==> src/rtl/uart_prog_loader.sv <==
// Program loader: assembles a UART byte frame (count, words, XOR checksum) into instruction-memory writes.
// Latency: mem_we one cycle after a word's last byte; status outputs one cycle after the deciding event.
// Backpressure: none; accepts one byte per cycle back-to-back, bytes outside loading states are dropped.
//
// Ports:
//   CLK, RESET             clock, asynchronous active-low reset
//   reload_n               synchronous active-low abort/restart (wins over a simultaneous byte)
//   run_req                start pulse from DONE when AUTO_RUN=0
//   rx_byte, rx_valid      byte stream from uart_rx
//   mem_we/addr/wdata      instruction-memory write port, one strobe per assembled word
//   cpu_hold, cpu_run      CPU reset gate and run enable
//   loading, load_err      frame in progress / sticky error
//   words_loaded           words written in the current frame
module uart_prog_loader #(
  parameter int WORD_W      = 16,
  parameter int ADDR_W      = 16,
  parameter int DEPTH       = 256,
  parameter int TIMEOUT_CYC = 1_000_000,
  parameter int AUTO_RUN    = 1
) (
  input  logic              CLK,
  input  logic              RESET,
  input  logic              reload_n,
  input  logic              run_req,
  input  logic [7:0]        rx_byte,
  input  logic              rx_valid,
  output logic              mem_we,
  output logic [ADDR_W-1:0] mem_addr,
  output logic [WORD_W-1:0] mem_wdata,
  output logic              cpu_hold,
  output logic              cpu_run,
  output logic              loading,
  output logic              load_err,
  output logic [15:0]       words_loaded
);

  localparam int BPW   = WORD_W / 8;
  localparam int IDX_W = (BPW > 1) ? $clog2(BPW) : 1;
  localparam int TO_W  = $clog2(TIMEOUT_CYC + 1);

  localparam logic [IDX_W-1:0] LAST_IDX = IDX_W'(BPW - 1);
  // Compared against the counter before it increments, so the error
  // lands exactly TIMEOUT_CYC edges after the last accepted byte.
  localparam logic [TO_W-1:0]  TO_LAST  = TO_W'(TIMEOUT_CYC - 1);
  localparam logic [16:0]      DEPTH_L  = 17'(DEPTH);

  typedef enum logic [2:0] {
    S_COUNT_L,
    S_COUNT_H,
    S_DATA,
    S_CSUM,
    S_DONE,
    S_RUN,
    S_ERR
  } state_t;

  state_t state, state_nxt;

  logic [7:0]        cnt_lo;
  logic [15:0]       n_words;
  logic [7:0]        xor_acc;
  logic [IDX_W-1:0]  byte_idx;
  logic [WORD_W-1:0] wbuf;
  logic [ADDR_W-1:0] addr;
  logic [TO_W-1:0]   to_cnt;

  logic [15:0]       n_rx;
  logic [15:0]       wl_inc;
  logic [WORD_W-1:0] word_ins;
  logic              word_done;
  logic              timed_out;
  logic              in_frame;

  assign n_rx      = {rx_byte, cnt_lo};
  assign wl_inc    = words_loaded + 16'd1;
  assign timed_out = (to_cnt == TO_LAST);
  assign in_frame  = (state == S_COUNT_H) || (state == S_DATA) || (state == S_CSUM);

  // Word buffer with the incoming byte merged in, so the final byte of a
  // word goes straight to mem_wdata without an extra cycle.
  always_comb begin
    word_ins = wbuf;
    for (int k = 0; k < BPW; k++) begin
      if (byte_idx == IDX_W'(k)) begin
        word_ins[8*k +: 8] = rx_byte;
      end
    end
  end

  always_ff @(posedge CLK or negedge RESET) begin
    if (!RESET) begin
      state <= S_COUNT_L;
    end else begin
      state <= state_nxt;
    end
  end

  always_comb begin
    state_nxt = state;
    word_done = 1'b0;
    if (!reload_n) begin
      state_nxt = S_COUNT_L;
    end else begin
      case (state)
        S_COUNT_L: begin
          if (rx_valid) state_nxt = S_COUNT_H;
        end
        S_COUNT_H: begin
          if (rx_valid) begin
            if ({1'b0, n_rx} > DEPTH_L) state_nxt = S_ERR;
            else if (n_rx == 16'd0)     state_nxt = S_CSUM;
            else                        state_nxt = S_DATA;
          end else if (timed_out) begin
            state_nxt = S_ERR;
          end
        end
        S_DATA: begin
          if (rx_valid) begin
            if (byte_idx == LAST_IDX) begin
              word_done = 1'b1;
              if (wl_inc == n_words) state_nxt = S_CSUM;
            end
          end else if (timed_out) begin
            state_nxt = S_ERR;
          end
        end
        S_CSUM: begin
          if (rx_valid) begin
            state_nxt = (rx_byte == xor_acc) ? S_DONE : S_ERR;
          end else if (timed_out) begin
            state_nxt = S_ERR;
          end
        end
        S_DONE: begin
          if ((AUTO_RUN != 0) || run_req) state_nxt = S_RUN;
        end
        default: begin
          state_nxt = state;
        end
      endcase
    end
  end

  always_ff @(posedge CLK or negedge RESET) begin
    if (!RESET) begin
      cnt_lo       <= '0;
      n_words      <= '0;
      xor_acc      <= '0;
      byte_idx     <= '0;
      wbuf         <= '0;
      addr         <= '0;
      to_cnt       <= '0;
      mem_we       <= 1'b0;
      mem_addr     <= '0;
      mem_wdata    <= '0;
      words_loaded <= '0;
      cpu_hold     <= 1'b1;
      cpu_run      <= 1'b0;
      loading      <= 1'b1;
      load_err     <= 1'b0;
    end else begin
      // Status flags are decoded from the next state so they change on
      // the same edge as the state itself.
      mem_we   <= word_done;
      cpu_hold <= !((state_nxt == S_DONE) || (state_nxt == S_RUN));
      cpu_run  <= (state_nxt == S_RUN);
      loading  <= (state_nxt == S_COUNT_L) || (state_nxt == S_COUNT_H) ||
                  (state_nxt == S_DATA)    || (state_nxt == S_CSUM);
      load_err <= (state_nxt == S_ERR);

      if (!reload_n) begin
        xor_acc      <= '0;
        byte_idx     <= '0;
        addr         <= '0;
        words_loaded <= '0;
        to_cnt       <= '0;
      end else begin
        if (rx_valid && ((state == S_COUNT_L) || (state == S_COUNT_H) || (state == S_DATA))) begin
          xor_acc <= xor_acc ^ rx_byte;
        end

        if (rx_valid || !in_frame) begin
          to_cnt <= '0;
        end else if (!timed_out) begin
          to_cnt <= to_cnt + 1'b1;
        end

        if (rx_valid) begin
          case (state)
            S_COUNT_L: begin
              cnt_lo <= rx_byte;
            end
            S_COUNT_H: begin
              n_words  <= n_rx;
              byte_idx <= '0;
              addr     <= '0;
            end
            S_DATA: begin
              wbuf <= word_ins;
              if (word_done) begin
                mem_addr     <= addr;
                mem_wdata    <= word_ins;
                addr         <= addr + 1'b1;
                words_loaded <= wl_inc;
                byte_idx     <= '0;
              end else begin
                byte_idx <= byte_idx + 1'b1;
              end
            end
            default: begin
              cnt_lo <= cnt_lo;
            end
          endcase
        end
      end
    end
  end

endmodule

==> config.mk <==
export PLATFORM = ihp-sg13g2
export DESIGN_NAME = uart_prog_loader
export DESIGN_NICKNAME = d
export VERILOG_FILES = /design/src/rtl/uart_prog_loader.sv
export SDC_FILE = /design/constraint.sdc
export NUM_CORES = 1
export LEC_CHECK = 0
export ABC_AREA = 1
export BUFFER_PORTS_ARGS = -buffer_cell sg13g2_buf_1
export CAP_MARGIN = 20
export CORE_AREA = 24 24 190 152
export CTS_CLUSTER_SIZE = 8
export DETAILED_ROUTE_END_ITERATION = 10
export DIE_AREA = 0 0 214 176
export PLACE_DENSITY = 0.77
export SLEW_MARGIN = 0
export SYNTH_ARGS = -nofsm -noshare
export SYNTH_HDL_FRONTEND = slang
export SYNTH_SLANG_ARGS = --single-unit
==> constraint.sdc <==
create_clock -name CLK -period 4.73 [get_ports CLK]
set_clock_uncertainty 0.1 [all_clocks]
set_input_delay 1.419 -clock CLK [delete_from_list [all_inputs] [get_ports CLK]]
set_output_delay 1.419 -clock CLK [all_outputs]
set_load 0.03 [all_outputs]
After elaboration in Yosys (flattened, before gate mapping):

Index checks and enable logic that the tools add are counted.

* register bits: 141
* input bits: 13
* logic and storage cells: 99

* add/subtract/negate cells: 4
* magnitude comparators: 1
* eq/ne operators: 20
* muxes and demuxes: 35
* bitwise operators: 1
* reductions and logical operators: 22

Operators with widths (number)
* two-way mux 16 bit: 7
* two-way mux 20 bit: 3
* adder 16 x 1 -> 16 bit (second input constant): 2
* two-way mux 8 bit: 4
* case mux 16 bit (2 select lines): 1
* two-way mux 3 bit: 9
* adder 20 x 1 -> 20 bit (second input constant): 1
* == test 20 bit (second input constant): 1
* == test 16 bit: 1
* > comparator 16 x 9 -> 1 bit (second input constant): 1
* logical NOT 16 bit: 1
* case mux 3 bit (5 select lines): 1
* AND reduction 3 bit: 5
* == test 3 x 2 -> 1 bit (second input constant): 4
* == test 3 bit (second input constant): 4
* logical OR 1 bit: 9
* == test 8 bit: 1
* two-way mux 1 bit: 8
* inequality test 2 x 1 -> 1 bit (second input constant): 4
* XOR 8 bit: 1
* == test 3 x 1 -> 1 bit (second input constant): 2
* logical NOT 3 bit: 2
* AND reduction 4 bit: 1
* inequality test 3 x 1 -> 1 bit (second input constant): 1
* 8 further kinds: 9

Logic depth before layout (Yosys ltp):

Gate-level depths: netlist of run 1.

* depth after elaboration: 11
* gate-level depth with buffers: 18
* gate-level depth less buffers: 18

Worst setup path after synthesis of run 1:

No wires, ideal clock.

* kind: in2reg
* from: in rx_valid
* to: reg addr[11]
* arrival time: 2403 ps
* data required time: 4507 ps
* slack: 2104 ps
* stages on the path: 8
* path buffers: 1
* cell sequence: buf_1 -> nand3_1 -> o21ai_1 -> inv_1 -> a21oi_1 -> inv_1 -> o21ai_1 -> nor2b_1

* longest elaborated chain between the ends: 5
* elaborated cells on any way between the ends: 6
* classes of those cells: eq/ne: 2; mux: 3; reduce/logical: 1

RTL lines
* start, declared: RTL line 26 `input logic rx_valid,`
* two-way mux 1 bit: RTL line 118 `if (rx_valid) begin`
* two-way mux 1 bit: RTL line 104 `case (state)`
* two-way mux 1 bit: RTL line 101 `if (!reload_n) begin`
* inequality test 3 bit (no source line)
* AND reduction 3 bit (no source line) (*)
* end signal, assigned: RTL line 203 `addr <= addr + 1'b1;`
* end, declared: RTL line 64 `logic [ADDR_W-1:0] addr;`

Every way passes the cells marked *; elsewhere a longest branch is shown, timed or not.
A chain may end at the register's enable or synchronous reset.

Final worst setup path of run 1:

* from: in reload_n
* to: reg addr[8]

* longest elaborated chain between the ends: 3
* elaborated cells on any way between the ends: 6
* classes of those cells: eq/ne: 3; mux: 2; reduce/logical: 1

RTL lines
* start, declared: RTL line 23 `input logic reload_n,`
* two-way mux 1 bit: RTL line 101
* inequality test 3 bit (no source line)
* AND reduction 3 bit (no source line)

Parallel ways exist; a longest one is shown, timed or not.

==> parameters.txt, run 1 <==
Parameter                              Value

Power and ir drop
  Leakage power ... about 560 nW
  Worst-case vdd ir drop ... 3590 uV
  Cell area power density ... approximately 250 nW/um^2
  Overall Power ... 0.00331 W

Synthesis
  Sequential share of the synthesized area ... 0.587
  Post-synth cell types ... 25
  Synthesis warning total ... 1
  Cell types occupying the most area after synthesis ... dfrbpq_1, nand2_1, o21ai_1
  Number of flip-flops and latches in the synthesized netlist ... between 100 and 150
  Dominant synthesized flop cell ... dfrbpq_1
  Cell with the most instances after synthesis ... dfrbpq_1
  Top cell type's share of synthesized area ... 0.587
  Cells after synthesis ... between 600 and 700
  Top cell types by occurrence after synthesis ... dfrbpq_1, nand2_1, inv_1
  Synth area leader ... dfrbpq_1
  Synthesized area divided by synthesized cell count ... roughly 17 um^2
  Syn Std Cell Area ... between 10000 and 15000 um^2
  Net Count, Synth ... 674

Clock tree
  CTS Root Buffer Type ... buf_8
  Clock tree buffer depth ... 3
  Post-CTS Resized ... 0
  Insertion delay of the later-clocked pin in the worst-skew pair ... 0.37 ns
  Clock tree from TritonCTS ... done
  Clock-pin slew on the worst setup and hold paths ... ~0.020 ns
  Maximum level of the CTS H-tree ... 5
  Number of hold buffers added after cts ... 0
  Buffers inserted during post-CTS setup optimization ... 0
  Number of CTS-inserted buffers ... around 50
  Clk sinks ... approximately 130

Routing
  First-pass detailed-route iteration total ... 4
  Total via count in the routed design ... 4955
  Number of nets with antenna violations after routing ... 0
  Overall routed net length ... a little over 20 mm
  Via-to-Cell Ratio ... a little over 6
  Average wire per standard cell ... 25.5 um
  DRC errors left ... 0
  Iteration-0 DRC count of the detailed router ... between 200 and 300

Cells and area
  Number of nets in the finished design ... roughly 810
  Fill cell total of the finished layout ... roughly 1000
  Cell area after layout ... roughly 13000 um^2
  Number of diodes added for antenna fixing ... 0
  Post-synthesis to final-layout area growth ... 19.3%
  Fraction of final layout cells with drive strength greater than 1 ... 0.0824

Die
  Initial cell density of the core ... 0.537
  Placement Rows ... 33
  I/O pins ... between 60 and 70
  Chip Width ... roughly 210 um
  Number of tap cells added at floorplan ... 0
  Placeable core region ... a little over 20000 um^2
  Die ar. ... 37700 um^2
  Chip height ... roughly 180 um

Outcome
  Violated checks ... max-fanout violations
  Result of the run ... complete, but fails checks

Placement
  Post-detailed-placement half-perimeter wirelength ... 15.1 mm
  Number of port buffers ... between 60 and 70
  Routability-driven placement congestion ratio ... roughly 0.55
  Placed Instance Area ... about 12000 um^2

Critical path
  Category of the critical setup timing path ... in2reg
  Category of the worst setup path capture point ... flop
  Critical path required time ... ~5 ns
  Maximum fanout count along the critical path ... 7
  CP max stage delay ... roughly 0.36 ns
  Critical-path top delay cell ... a21oi_1
  Crit start category ... input pin
  CP Data Arrival Time ... slightly below 3 ns
  Cells along the critical path ... buf_1 -> inv_1 -> nor2_1 -> a21oi_1 -> inv_1 -> buf_1 -> a21oi_1 -> o21ai_1

STA
  Final Slew Violations ... 0
  Final setup vio count ... 0
  Least-Margin Pin Slew ... between 0.4 and 0.5 ns
  Worst slew margin relative to its limit ... 0.821
  Min Tclk post-route ... 2.83 ns
  Unrepaired setup endpoints after global routing ... false
  Max-fanout violation count ... 1
  Period Utilization, post-route ... 0.599
  Setup TNS ... 0 ns
  Highest attainable clock frequency ... ~0.35 GHz
  Final hold violation count ... 0
  Hold slack ... 0.181 ns

GRT
  Wire length of the first global-routing pass ... between 30 and 40 mm
  Number of global-route vias before repair ... 4919
  Total gr overflow ... 0
  Number of antenna violations at the first check in global routing ... 0
  Total global routing track utilization ... 0.0743
  Pin count of the biggest net entering global routing ... 17

Flow run
  Count of maximum capacitance violations ... 0

Hold path
  Type of the worst min-delay path ... reg2reg
## cell usage in the layout, fill, tap and decap left out
cell and count:
nand2_1 106, nand2_2 4, nand4_1 7, mux2_1 18
buf_16 16, nand2b_1 6, a221oi_1 1, xor2_1 12
a22oi_1 3, inv_1 89, nor2_2 6, o21ai_1 75
nand3b_1 1, nor4_1 8, nor3_2 2, a21o_1 3
nor2b_2 5, xnor2_1 16, buf_8 33, dfrbpq_1 133
nand3_1 22, buf_1 109, a21oi_1 39, nor2b_1 9
nor3_1 21, nor2_1 57
## power breakdown
group | internal [W] | switching, W
logic | 0.0000770 | 0.000109
registers | 0.00167 | 0.0000494
clock network | 0.00100 | 0.000407
## routing by layer
metal,wire (um),vias to the layer above,share of wire,track usage
Metal1,-,2536,-,-
Metal2,11000,2316,0.54,0.187
Metal3,8960,103,0.44,0.118
Metal4,439,0,0.021,0
Metal5,0,-,0,0
## worst paths after layout
kind	from	end	slack, ns	depth (start not counted)
setup / recovery	reload_n	addr[8]	1.90	8
hold / removal	mem_addr[11]	mem_addr[11]	0.18	2
min in group asynchronous	RESET	mem_addr[8]	1.28	1
setup reg to reg	words_loaded[0]	load_err	2.40	15
hold reg to reg	mem_addr[11]	mem_addr[11]	0.18	2
max in group asynchronous	RESET	cpu_run	2.46	4
## critical path: cells and delay by family
| kind | cells | cell delay (ns) |
|---|---|---|
| AND/OR/NAND/NOR | 1 | 0.35 |
| AO/OA/AOI/OAI | 3 | 0.55 |
| buffers and inverters | 4 | 0.64 |
## cells by family (layout without fill, tap and decap cells)
logic type             count (synthesis)  in the layout  synth area share
flip-flops                           133            133             0.587
AO/OA/AOI/OAI                        121            121             0.101
buffers and inverters                107            247            0.0577
AND/OR/NAND/NOR                      254            254             0.188
multiplexers                          18             18            0.0294
XOR/XNOR                              28             28            0.0366
## through the flow
step | setup slack (ns) | utilization | instances
after detailed placement | 1.63 | 0.567 | 747
after global routing | 1.79 | 0.641 | 801
after floorplan | 2.10 | - | 661
final | 1.90 | 0.641 | 801
after CTS | 1.95 | 0.641 | 801
after global placement | 1.69 | 0.567 | 747
## flip-flops by register name, indices dropped and copies added, names as in the netlist
signal        count
cpu_run           1
mem_wdata        16
xor_acc           8
cpu_hold          1
loading           1
n_words          16
wbuf              8
load_err          1
mem_we            1
mem_addr         16
state             3
words_loaded     16
addr             16
byte_idx          1
to_cnt           20
cnt_lo            8
## area by class of cell
class                   count  area, um^2  share of cell area
clock buffers              49        1500               0.114
clock inverters             5        27.2             0.00206
inverters                  84         457              0.0345
multi-input cells         421        3940               0.298
flip-flops and latches    133        6520               0.492
repair buffers            109         791              0.0598
Power figures use the tool's default switching activity.
==> run 2, diff against run 1 <==
--- a/config.mk
+++ b/config.mk
@@ -8,10 +8,10 @@
 export ABC_AREA = 1
 export BUFFER_PORTS_ARGS = -buffer_cell sg13g2_buf_1
 export CAP_MARGIN = 20
-export CORE_AREA = 24 24 190 152
+export CORE_AREA = 24 24 194 155
 export CTS_CLUSTER_SIZE = 8
 export DETAILED_ROUTE_END_ITERATION = 10
-export DIE_AREA = 0 0 214 176
+export DIE_AREA = 0 0 218 179
 export PLACE_DENSITY = 0.77
 export SLEW_MARGIN = 0
 export SYNTH_ARGS = -nofsm -noshare
==> constraint.sdc (replaced) <==
create_clock -name CLK -period 2.4 [get_ports CLK]
set_clock_uncertainty 0.1 [all_clocks]
set_input_delay 0.72 -clock CLK [delete_from_list [all_inputs] [get_ports CLK]]
set_output_delay 0.72 -clock CLK [all_outputs]
set_load 0.03 [all_outputs]
==> run 2 against run 1 <==
  * The flow still finishes with violations (max-fanout violations)
  * Global-route usage decreased by 0.11 points
  * Setup slack got worse by 1.7 ns
  * Sequential share of layout area decreased by 0.30 points
  * Final cell count increased by 1.2%
  * Register-to-register slack got worse by 2.2 ns
  * Total power increased by 97%
  * Via count about the same
  * Largest power group unchanged
==> parameters.txt, run 2 (synthesized netlist as in run 1, its figures left out) <==
Parameter                              Value

Outcome
  Result of the run ... complete, but fails checks
  Violated checks ... max-fanout violations

Routing
  DRC errors left ... 0 (unchanged)
  Top layer reached by signal wires ... Metal5
  Average wire per standard cell ... 25.6 um (+0.47%)
  Via-to-Cell Ratio ... 6.10 (-1.3%)
  Total via count in the routed design ... 4951 (-0.081%)
  Iteration-0 DRC count of the detailed router ... 261 (-12%)
  Number of nets with antenna violations after routing ... 0 (unchanged)
  Metal3 routed wirelength ... 8.82 mm (-1.5%)
  Overall routed net length ... 20.8 mm (+1.7%)
  Routed Metal4 length ... 703 um (+60%)
  Wire length on Metal2 ... 11.2 mm (+1.8%)
  First-pass detailed-route iteration total ... 4 (unchanged)

STA
  Final hold violation count ... 0 (unchanged)
  Period Utilization, post-route ... 0.902
  Max-fanout violation count ... 1 (unchanged)
  Final Slew Violations ... 0 (unchanged)
  Final setup vio count ... 0 (unchanged)
  Least-Margin Pin Slew ... 0.285 ns (-0.163 ns)
  Unrepaired setup endpoints after global routing ... false
  Min Tclk post-route ... approximately 2.2 ns
  Setup TNS ... 0 ns (unchanged)
  Highest attainable clock frequency ... 0.462 GHz
  Worst slew margin relative to its limit ... 0.886 (+0.0650)

Critical path
  Category of the worst setup path capture point ... flop
  Most repeated library cell on the critical path ... nand3_1
  Origin of the critical flop-to-flop path ... words_loaded[1]
  FF-to-FF setup slack ... 0.24 ns (-2.16 ns)
  Critical path buffer and inverter count ... 1 (-3)
  Count of cells along the worst register-to-register path ... 13 (-2)
  CP Data Arrival Time ... 2.29 ns (-0.68 ns)
  Critical-path top delay cell ... nand4_1
  CP max stage delay ... 0.24 ns (-0.12 ns)
  Critical path required time ... 2.52 ns (-2.35 ns)
  Maximum fanout count along the critical path ... 5 (-2)
  Worst reg2reg path endpoint ... state[0]
  Category of the critical setup timing path ... reg2reg
  Crit start category ... flop
  Cells along the critical path ... nand2_2 -> nor3_2 -> nand4_1 -> nor3_2 -> nand4_1 -> buf_4 -> nor2_2 -> nand3_1 -> nand3_1 -> nand2_2 -> nor2_2 -> nand3_1 -> a21oi_1
  Kind of cell with the highest combined delay on the critical path ... simple AND/OR/NAND/NOR gates

Die
  Initial cell density of the core ... 0.508 (-0.0291)
  Number of tap cells added at floorplan ... 0 (unchanged)
  Placement Rows ... 34 (+3.0%)
  I/O pins ... 66 (unchanged)
  Placeable core region ... 21800 um^2 (+5.7%)
  Chip height ... 179 um (+1.7%)
  Chip Width ... 218 um (+1.9%)
  Die ar. ... 39000 um^2 (+3.6%)

Placement
  Number of port buffers ... 64 (unchanged)
  Routability-driven placement congestion ratio ... 0.536 (-3.1%)
  Post-detailed-placement half-perimeter wirelength ... 15.6 mm (+3.2%)

Cells and area
  Most common cell after layout, fill and taps aside ... dfrbpq_1
  Post-synthesis to final-layout area growth ... 20.0%
  Area of the multi-input gates ... 3940 um^2 (unchanged)
  Register containing the most flip-flops in the final layout ... to_cnt
  Fraction of final layout cells with drive strength greater than 1 ... 0.0838 (+0.00145)
  Fraction of the core area covered by cells at the end of the flow ... 0.610 (-0.0309)
  Fill cell total of the finished layout ... 1064 (+9.1%)
  Number of nets in the finished design ... 821 (+1.2%)
  Commonest cells after routing, fill and taps aside ... dfrbpq_1, buf_1, nand2_1
  Max reg flops ... 20 (unchanged)
  Number of diodes added for antenna fixing ... 0 (unchanged)
  Total area of sequential cells ... 6520 um^2 (unchanged)

Power and ir drop
  Worst-case vdd ir drop ... 8350 uV (+130%)
  Leakage power ... 628 nW (+12%)
  Cell area power density ... 491 nW/um^2 (+96%)
  Overall Power ... 0.00654 W (+97%)

Clock tree
  Clock tree from TritonCTS ... done
  Insertion delay of the later-clocked pin in the worst-skew pair ... 0.36 ns (about the same)
  Number of CTS-inserted buffers ... 49 (unchanged)
  Clock-pin slew on the worst setup and hold paths ... 0.02 ns (about the same)
  Post-CTS Resized ... 0 (unchanged)
  Clock tree buffer depth ... 3 (unchanged)
  Maximum level of the CTS H-tree ... 5 (unchanged)
  Clk sinks ... 133 (unchanged)
  CTS Root Buffer Type ... buf_8

Hold path
  Worst hold start ... mem_wdata[10]
  Worst Hold Depth ... 2 (unchanged)
  Endpoint of the worst hold-timing path ... mem_wdata[10]
  Type of the worst min-delay path ... reg2reg

GRT
  Pin count of the biggest net entering global routing ... 17 (unchanged)
  Wire length of the first global-routing pass ... 33.5 mm (+2.9%)
  Total gr overflow ... 0 (unchanged)
  Total global routing track utilization ... 0.0732 (-0.00113)
  Number of global-route vias before repair ... 5042 (+2.5%)
  Number of antenna violations at the first check in global routing ... 0 (unchanged)

Flow run
  Count of maximum capacitance violations ... 0 (unchanged)
==> run 2: through the flow <==
| step | hold slack (ns) | std cells | worst slack [ns] | cell area, um^2 |
|---|---|---|---|---|
| 2_1_floorplan | 0.162 | 661 | 0.404 | 11100 |
| 3_3_place_gp | 0.171 | 756 | 0.314 | 11800 |
| 3_5_place_dp | 0.182 | 756 | 0.225 | 11800 |
| 4_1_cts | 0.188 | 810 | 0.157 | 13300 |
| 5_1_grt | 0.198 | 811 | 0.0232 | 13300 |
| 6_report | 0.183 | 811 | 0.236 | 13300 |
==> run 2: area by class of cell <==
cell class / count / area share
flip-flops and latches: 133 / 0.489
multi-input cells: 421 / 0.296
clock buffers: 49 / 0.113
repair buffers: 119 / 0.0655
inverters: 84 / 0.0343
clock inverters: 5 / 0.00204
==> run 2: worst min-delay path, stage by stage (launching register included) <==
cell      delay (ns)
dfrbpq_1        0.17
inv_1           0.03
a21oi_1         0.05
==> run 2: worst max-delay path by stage <==
stage / start / end / slack [ns] / cells past startpoint
after floorplan: words_loaded[0] / load_err / 0.40 / 14
after global placement: rx_byte[3] / cpu_run / 0.31 / 11
after detailed placement: words_loaded[1] / load_err / 0.22 / 13
after CTS: words_loaded[1] / state[0] / 0.16 / 12
after global routing: addr[1] / addr[15] / 0.02 / 18
final: words_loaded[1] / state[0] / 0.24 / 13
==> run 2: what timing repair did <==
action                     in CTS  in global routing
hold endpoints to repair        0                  0
setup buffers                   0                  1
setup endpoints to repair       0                  3
hold buffers                    0                  0
==> run 2: per-layer routing <==
layer,global-route usage,up-vias
Metal1,-,2557
Metal2,0.190,2238
Metal3,0.111,152
Metal4,0.00128,4
Metal5,0,-
==> run 2: power by group <==
part / internal, W / total, W / switching [W]
clock network: 0.00198 / 0.00278 / 0.000805
registers: 0.00329 / 0.00339 / 0.000102
logic: 0.000154 / 0.000372 / 0.000218
total: 0.00542 / 0.00654 / 0.00112
==> run 3, diff against run 2 <==
--- a/config.mk
+++ b/config.mk
@@ -8,10 +8,10 @@
 export ABC_AREA = 1
 export BUFFER_PORTS_ARGS = -buffer_cell sg13g2_buf_1
 export CAP_MARGIN = 20
-export CORE_AREA = 24 24 194 155
+export CORE_AREA = 24 24 200 151
 export CTS_CLUSTER_SIZE = 8
 export DETAILED_ROUTE_END_ITERATION = 10
-export DIE_AREA = 0 0 218 179
+export DIE_AREA = 0 0 224 175
 export PLACE_DENSITY = 0.77
 export SLEW_MARGIN = 0
 export SYNTH_ARGS = -nofsm -noshare
==> run 3 against run 2 <==
  * The flow still finishes with violations (max-fanout violations)
  * Flip-flop and latch count unchanged
  * Total power about the same
  * Sequential power hardly changed
==> parameters.txt, run 3 (synthesized netlist as in run 1, its figures left out) <==
Parameter                              Value

Cells and area
  Register containing the most flip-flops in the final layout ... to_cnt
  Cell area after layout ... 13300 um^2 (about the same)
  Commonest cells after routing, fill and taps aside ... dfrbpq_1, buf_1, nand2_1
  Fill cell total of the finished layout ... 1019 (-4.2%)
  Max reg flops ... 20 (unchanged)
  Total area of sequential cells ... 6520 um^2 (unchanged)
  Fraction of final layout cells with drive strength greater than 1 ... 0.0889 (+0.00504)
  Number of nets in the finished design ... 820 (-0.12%)
  Area of the multi-input gates ... 3950 um^2 (+0.18%)
  Most common cell after layout, fill and taps aside ... dfrbpq_1
  Fraction of the core area covered by cells at the end of the flow ... 0.627 (+0.0170)
  Post-synthesis to final-layout area growth ... 20.0% (about the same)
  Number of diodes added for antenna fixing ... 0 (unchanged)

Die
  I/O pins ... 66 (unchanged)
  Placement Rows ... 32 (-5.9%)
  Die ar. ... 39200 um^2 (+0.46%)
  Initial cell density of the core ... 0.522 (+0.0141)
  Placeable core region ... 21300 um^2 (-2.7%)
  Number of tap cells added at floorplan ... 0 (unchanged)
  Chip height ... 175 um (-2.2%)
  Chip Width ... 224 um (+2.8%)

Hold path
  Endpoint of the worst hold-timing path ... mem_wdata[13]
  Type of the worst min-delay path ... reg2reg
  Worst Hold Depth ... 2 (unchanged)
  Worst hold start ... mem_wdata[13]

STA
  Period Utilization, post-route ... 0.893 (-0.00857)
  Final hold violation count ... 0 (unchanged)
  Final Slew Violations ... 0 (unchanged)
  Highest attainable clock frequency ... 0.467 GHz (+0.96%)
  Setup TNS ... 0 ns (unchanged)
  Unrepaired setup endpoints after global routing ... false
  Least-Margin Pin Slew ... 0.372 ns (+0.0868 ns)
  Min Tclk post-route ... 2.14 ns (-0.0206 ns)
  Max-fanout violation count ... 1 (unchanged)
  Worst slew margin relative to its limit ... 0.852 (-0.0346)
  Final setup vio count ... 0 (unchanged)
  Smallest setup slack after layout ... 0.257 ns (+0.0206 ns)

Power and ir drop
  Switching fraction of total power ... 0.172 (-0.000250)
  Overall Power ... 0.00654 W (about the same)
  Power share of the sequential group ... 0.518 (about the same)
  Int Power ... 0.00542 W (about the same)
  Cell area power density ... 491 nW/um^2 (about the same)
  Power share of the combinational group ... 0.057 (about the same)
  Fraction of power consumed by the clock network ... 0.424 (about the same)
  Leakage power ... 592 nW (-5.8%)
  Psw ... 0.00112 W (-0.17%)
  Worst-case vdd ir drop ... 3720 uV (-55%)

Routing
  Metal3 routed wirelength ... 9.72 mm (+10%)
  Wire length on Metal2 ... 11.0 mm (-1.9%)
  Routed Metal4 length ... 535 um (-24%)
  Number of nets with antenna violations after routing ... 0 (unchanged)
  Via-to-Cell Ratio ... 6.21 (+1.8%)
  Overall routed net length ... 21.3 mm (+2.5%)
  First-pass detailed-route iteration total ... 4 (unchanged)
  DRC errors left ... 0 (unchanged)
  Total via count in the routed design ... 5032 (+1.6%)
  Average wire per standard cell ... 26.3 um (+2.6%)
  Iteration-0 DRC count of the detailed router ... 244 (-6.5%)

Clock tree
  Clock tree buffer depth ... 3 (unchanged)
  Insertion delay of the later-clocked pin in the worst-skew pair ... 0.37 ns (about the same)
  Clk sinks ... 133 (unchanged)
  Clock-pin slew on the worst setup and hold paths ... 0.03 ns (about the same)
  CTS Root Buffer Type ... buf_8
  Clock tree from TritonCTS ... done
  Number of CTS-inserted buffers ... 49 (unchanged)
  Number of hold buffers added after cts ... 0 (unchanged)
  Maximum level of the CTS H-tree ... 5 (unchanged)

Critical path
  Critical path required time ... 2.56 ns (+0.04 ns)
  Category of the worst setup path capture point ... flop
  Category of the critical setup timing path ... reg2reg
  Count of cells along the worst register-to-register path ... 18 (+5)
  CP Data Arrival Time ... 2.30 ns (about the same)
  Origin of the critical flop-to-flop path ... addr[1]
  Crit start category ... flop
  FF-to-FF setup slack ... 0.26 ns (+0.02 ns)
  Maximum fanout count along the critical path ... 3 (-2)
  Worst reg2reg path endpoint ... addr[15]

Outcome
  Violated checks ... max-fanout violations
  Result of the run ... complete, but fails checks

Placement
  Placed Instance Area ... 11800 um^2 (-0.17%)
  Post-detailed-placement half-perimeter wirelength ... 15.6 mm (+0.20%)
  Number of port buffers ... 64 (unchanged)
  Routability-driven placement congestion ratio ... 0.545 (+1.7%)
  Pre-CTS setup slack ... 0.210 ns (-0.0151 ns)

GRT
  Number of antenna violations at the first check in global routing ... 0 (unchanged)
  Total global routing track utilization ... 0.0725 (-0.000681)
  Pin count of the biggest net entering global routing ... 17 (unchanged)
  Total gr overflow ... 0 (unchanged)
  Wire length of the first global-routing pass ... 33.7 mm (+0.56%)
  Number of global-route vias before repair ... 5079 (+0.73%)

Flow run
  Count of maximum capacitance violations ... 0 (unchanged)
## run 3: layout make-up
class / count / area share
Clock buffer: 49 / 0.113
Clock inverter: 5 / 0.00204
Inverter: 84 / 0.0343
Multi-Input combinational cell: 421 / 0.296
Sequential cell: 133 / 0.489
Timing Repair Buffer: 118 / 0.0652
## run 3: worst max-delay path: stages, from the launching register on
cell      delay [ns]
dfrbpq_1        0.20
nand2_1         0.10
nor2_2          0.10
nand2_1         0.09
nor2_2          0.09
nand2_1         0.09
nor2_1          0.12
nand2_1         0.11
inv_1           0.08
nand2_1         0.09
nor2_1          0.11
nand2_1         0.11
nor2_2          0.08
nand2_1         0.12
nor2_2          0.11
nand2_1         0.09
nand2_1         0.06
nand2_1         0.06
a21o_1          0.11
## run 3: how the worst max path moves through the flow
stage,from,end
final,addr[1],addr[15]
after global routing,addr[1],addr[15]
after CTS,words_loaded[1],state[0]
after detailed placement,words_loaded[1],state[0]
after global placement,rx_valid,words_loaded[15]
after floorplan,words_loaded[0],load_err
## run 3: per-layer routing
| layer | global-route usage | up-vias | part of all wire |
|---|---|---|---|
| Metal5 | 0 | - | 0.00038 |
| Metal4 | 0.000446 | 2 | 0.025 |
| Metal3 | 0.117 | 132 | 0.46 |
| Metal2 | 0.180 | 2344 | 0.52 |
| Metal1 | - | 2554 | - |
## run 3: power by group through the flow
stage / sequential [W] / combinational, W / clock (W)
finish: 0.00339 / 0.000373 / 0.00278
global route: 0.00341 / 0.000413 / 0.00290
CTS: 0.00339 / 0.000373 / 0.00279
detailed placement: 0.00341 / 0.000365 / 0
global placement: 0.00340 / 0.000346 / 0
floorplan: 0.00339 / 0.000242 / 0
## run 3: through the flow
stage               hold WS, ns  std cells
finish                    0.187        810
global route              0.202        810
CTS                       0.187        807
floorplan                 0.162        661
global placement          0.171        753
detailed placement        0.180        753
## run 3: timing repair
action | 4_1_cts | 5_1_grt
setup endpoints to repair | 0 | 4
endpoints found under the hold margin | 0 | 0
setup buffers | 0 | 3
resized for setup | 0 | 2
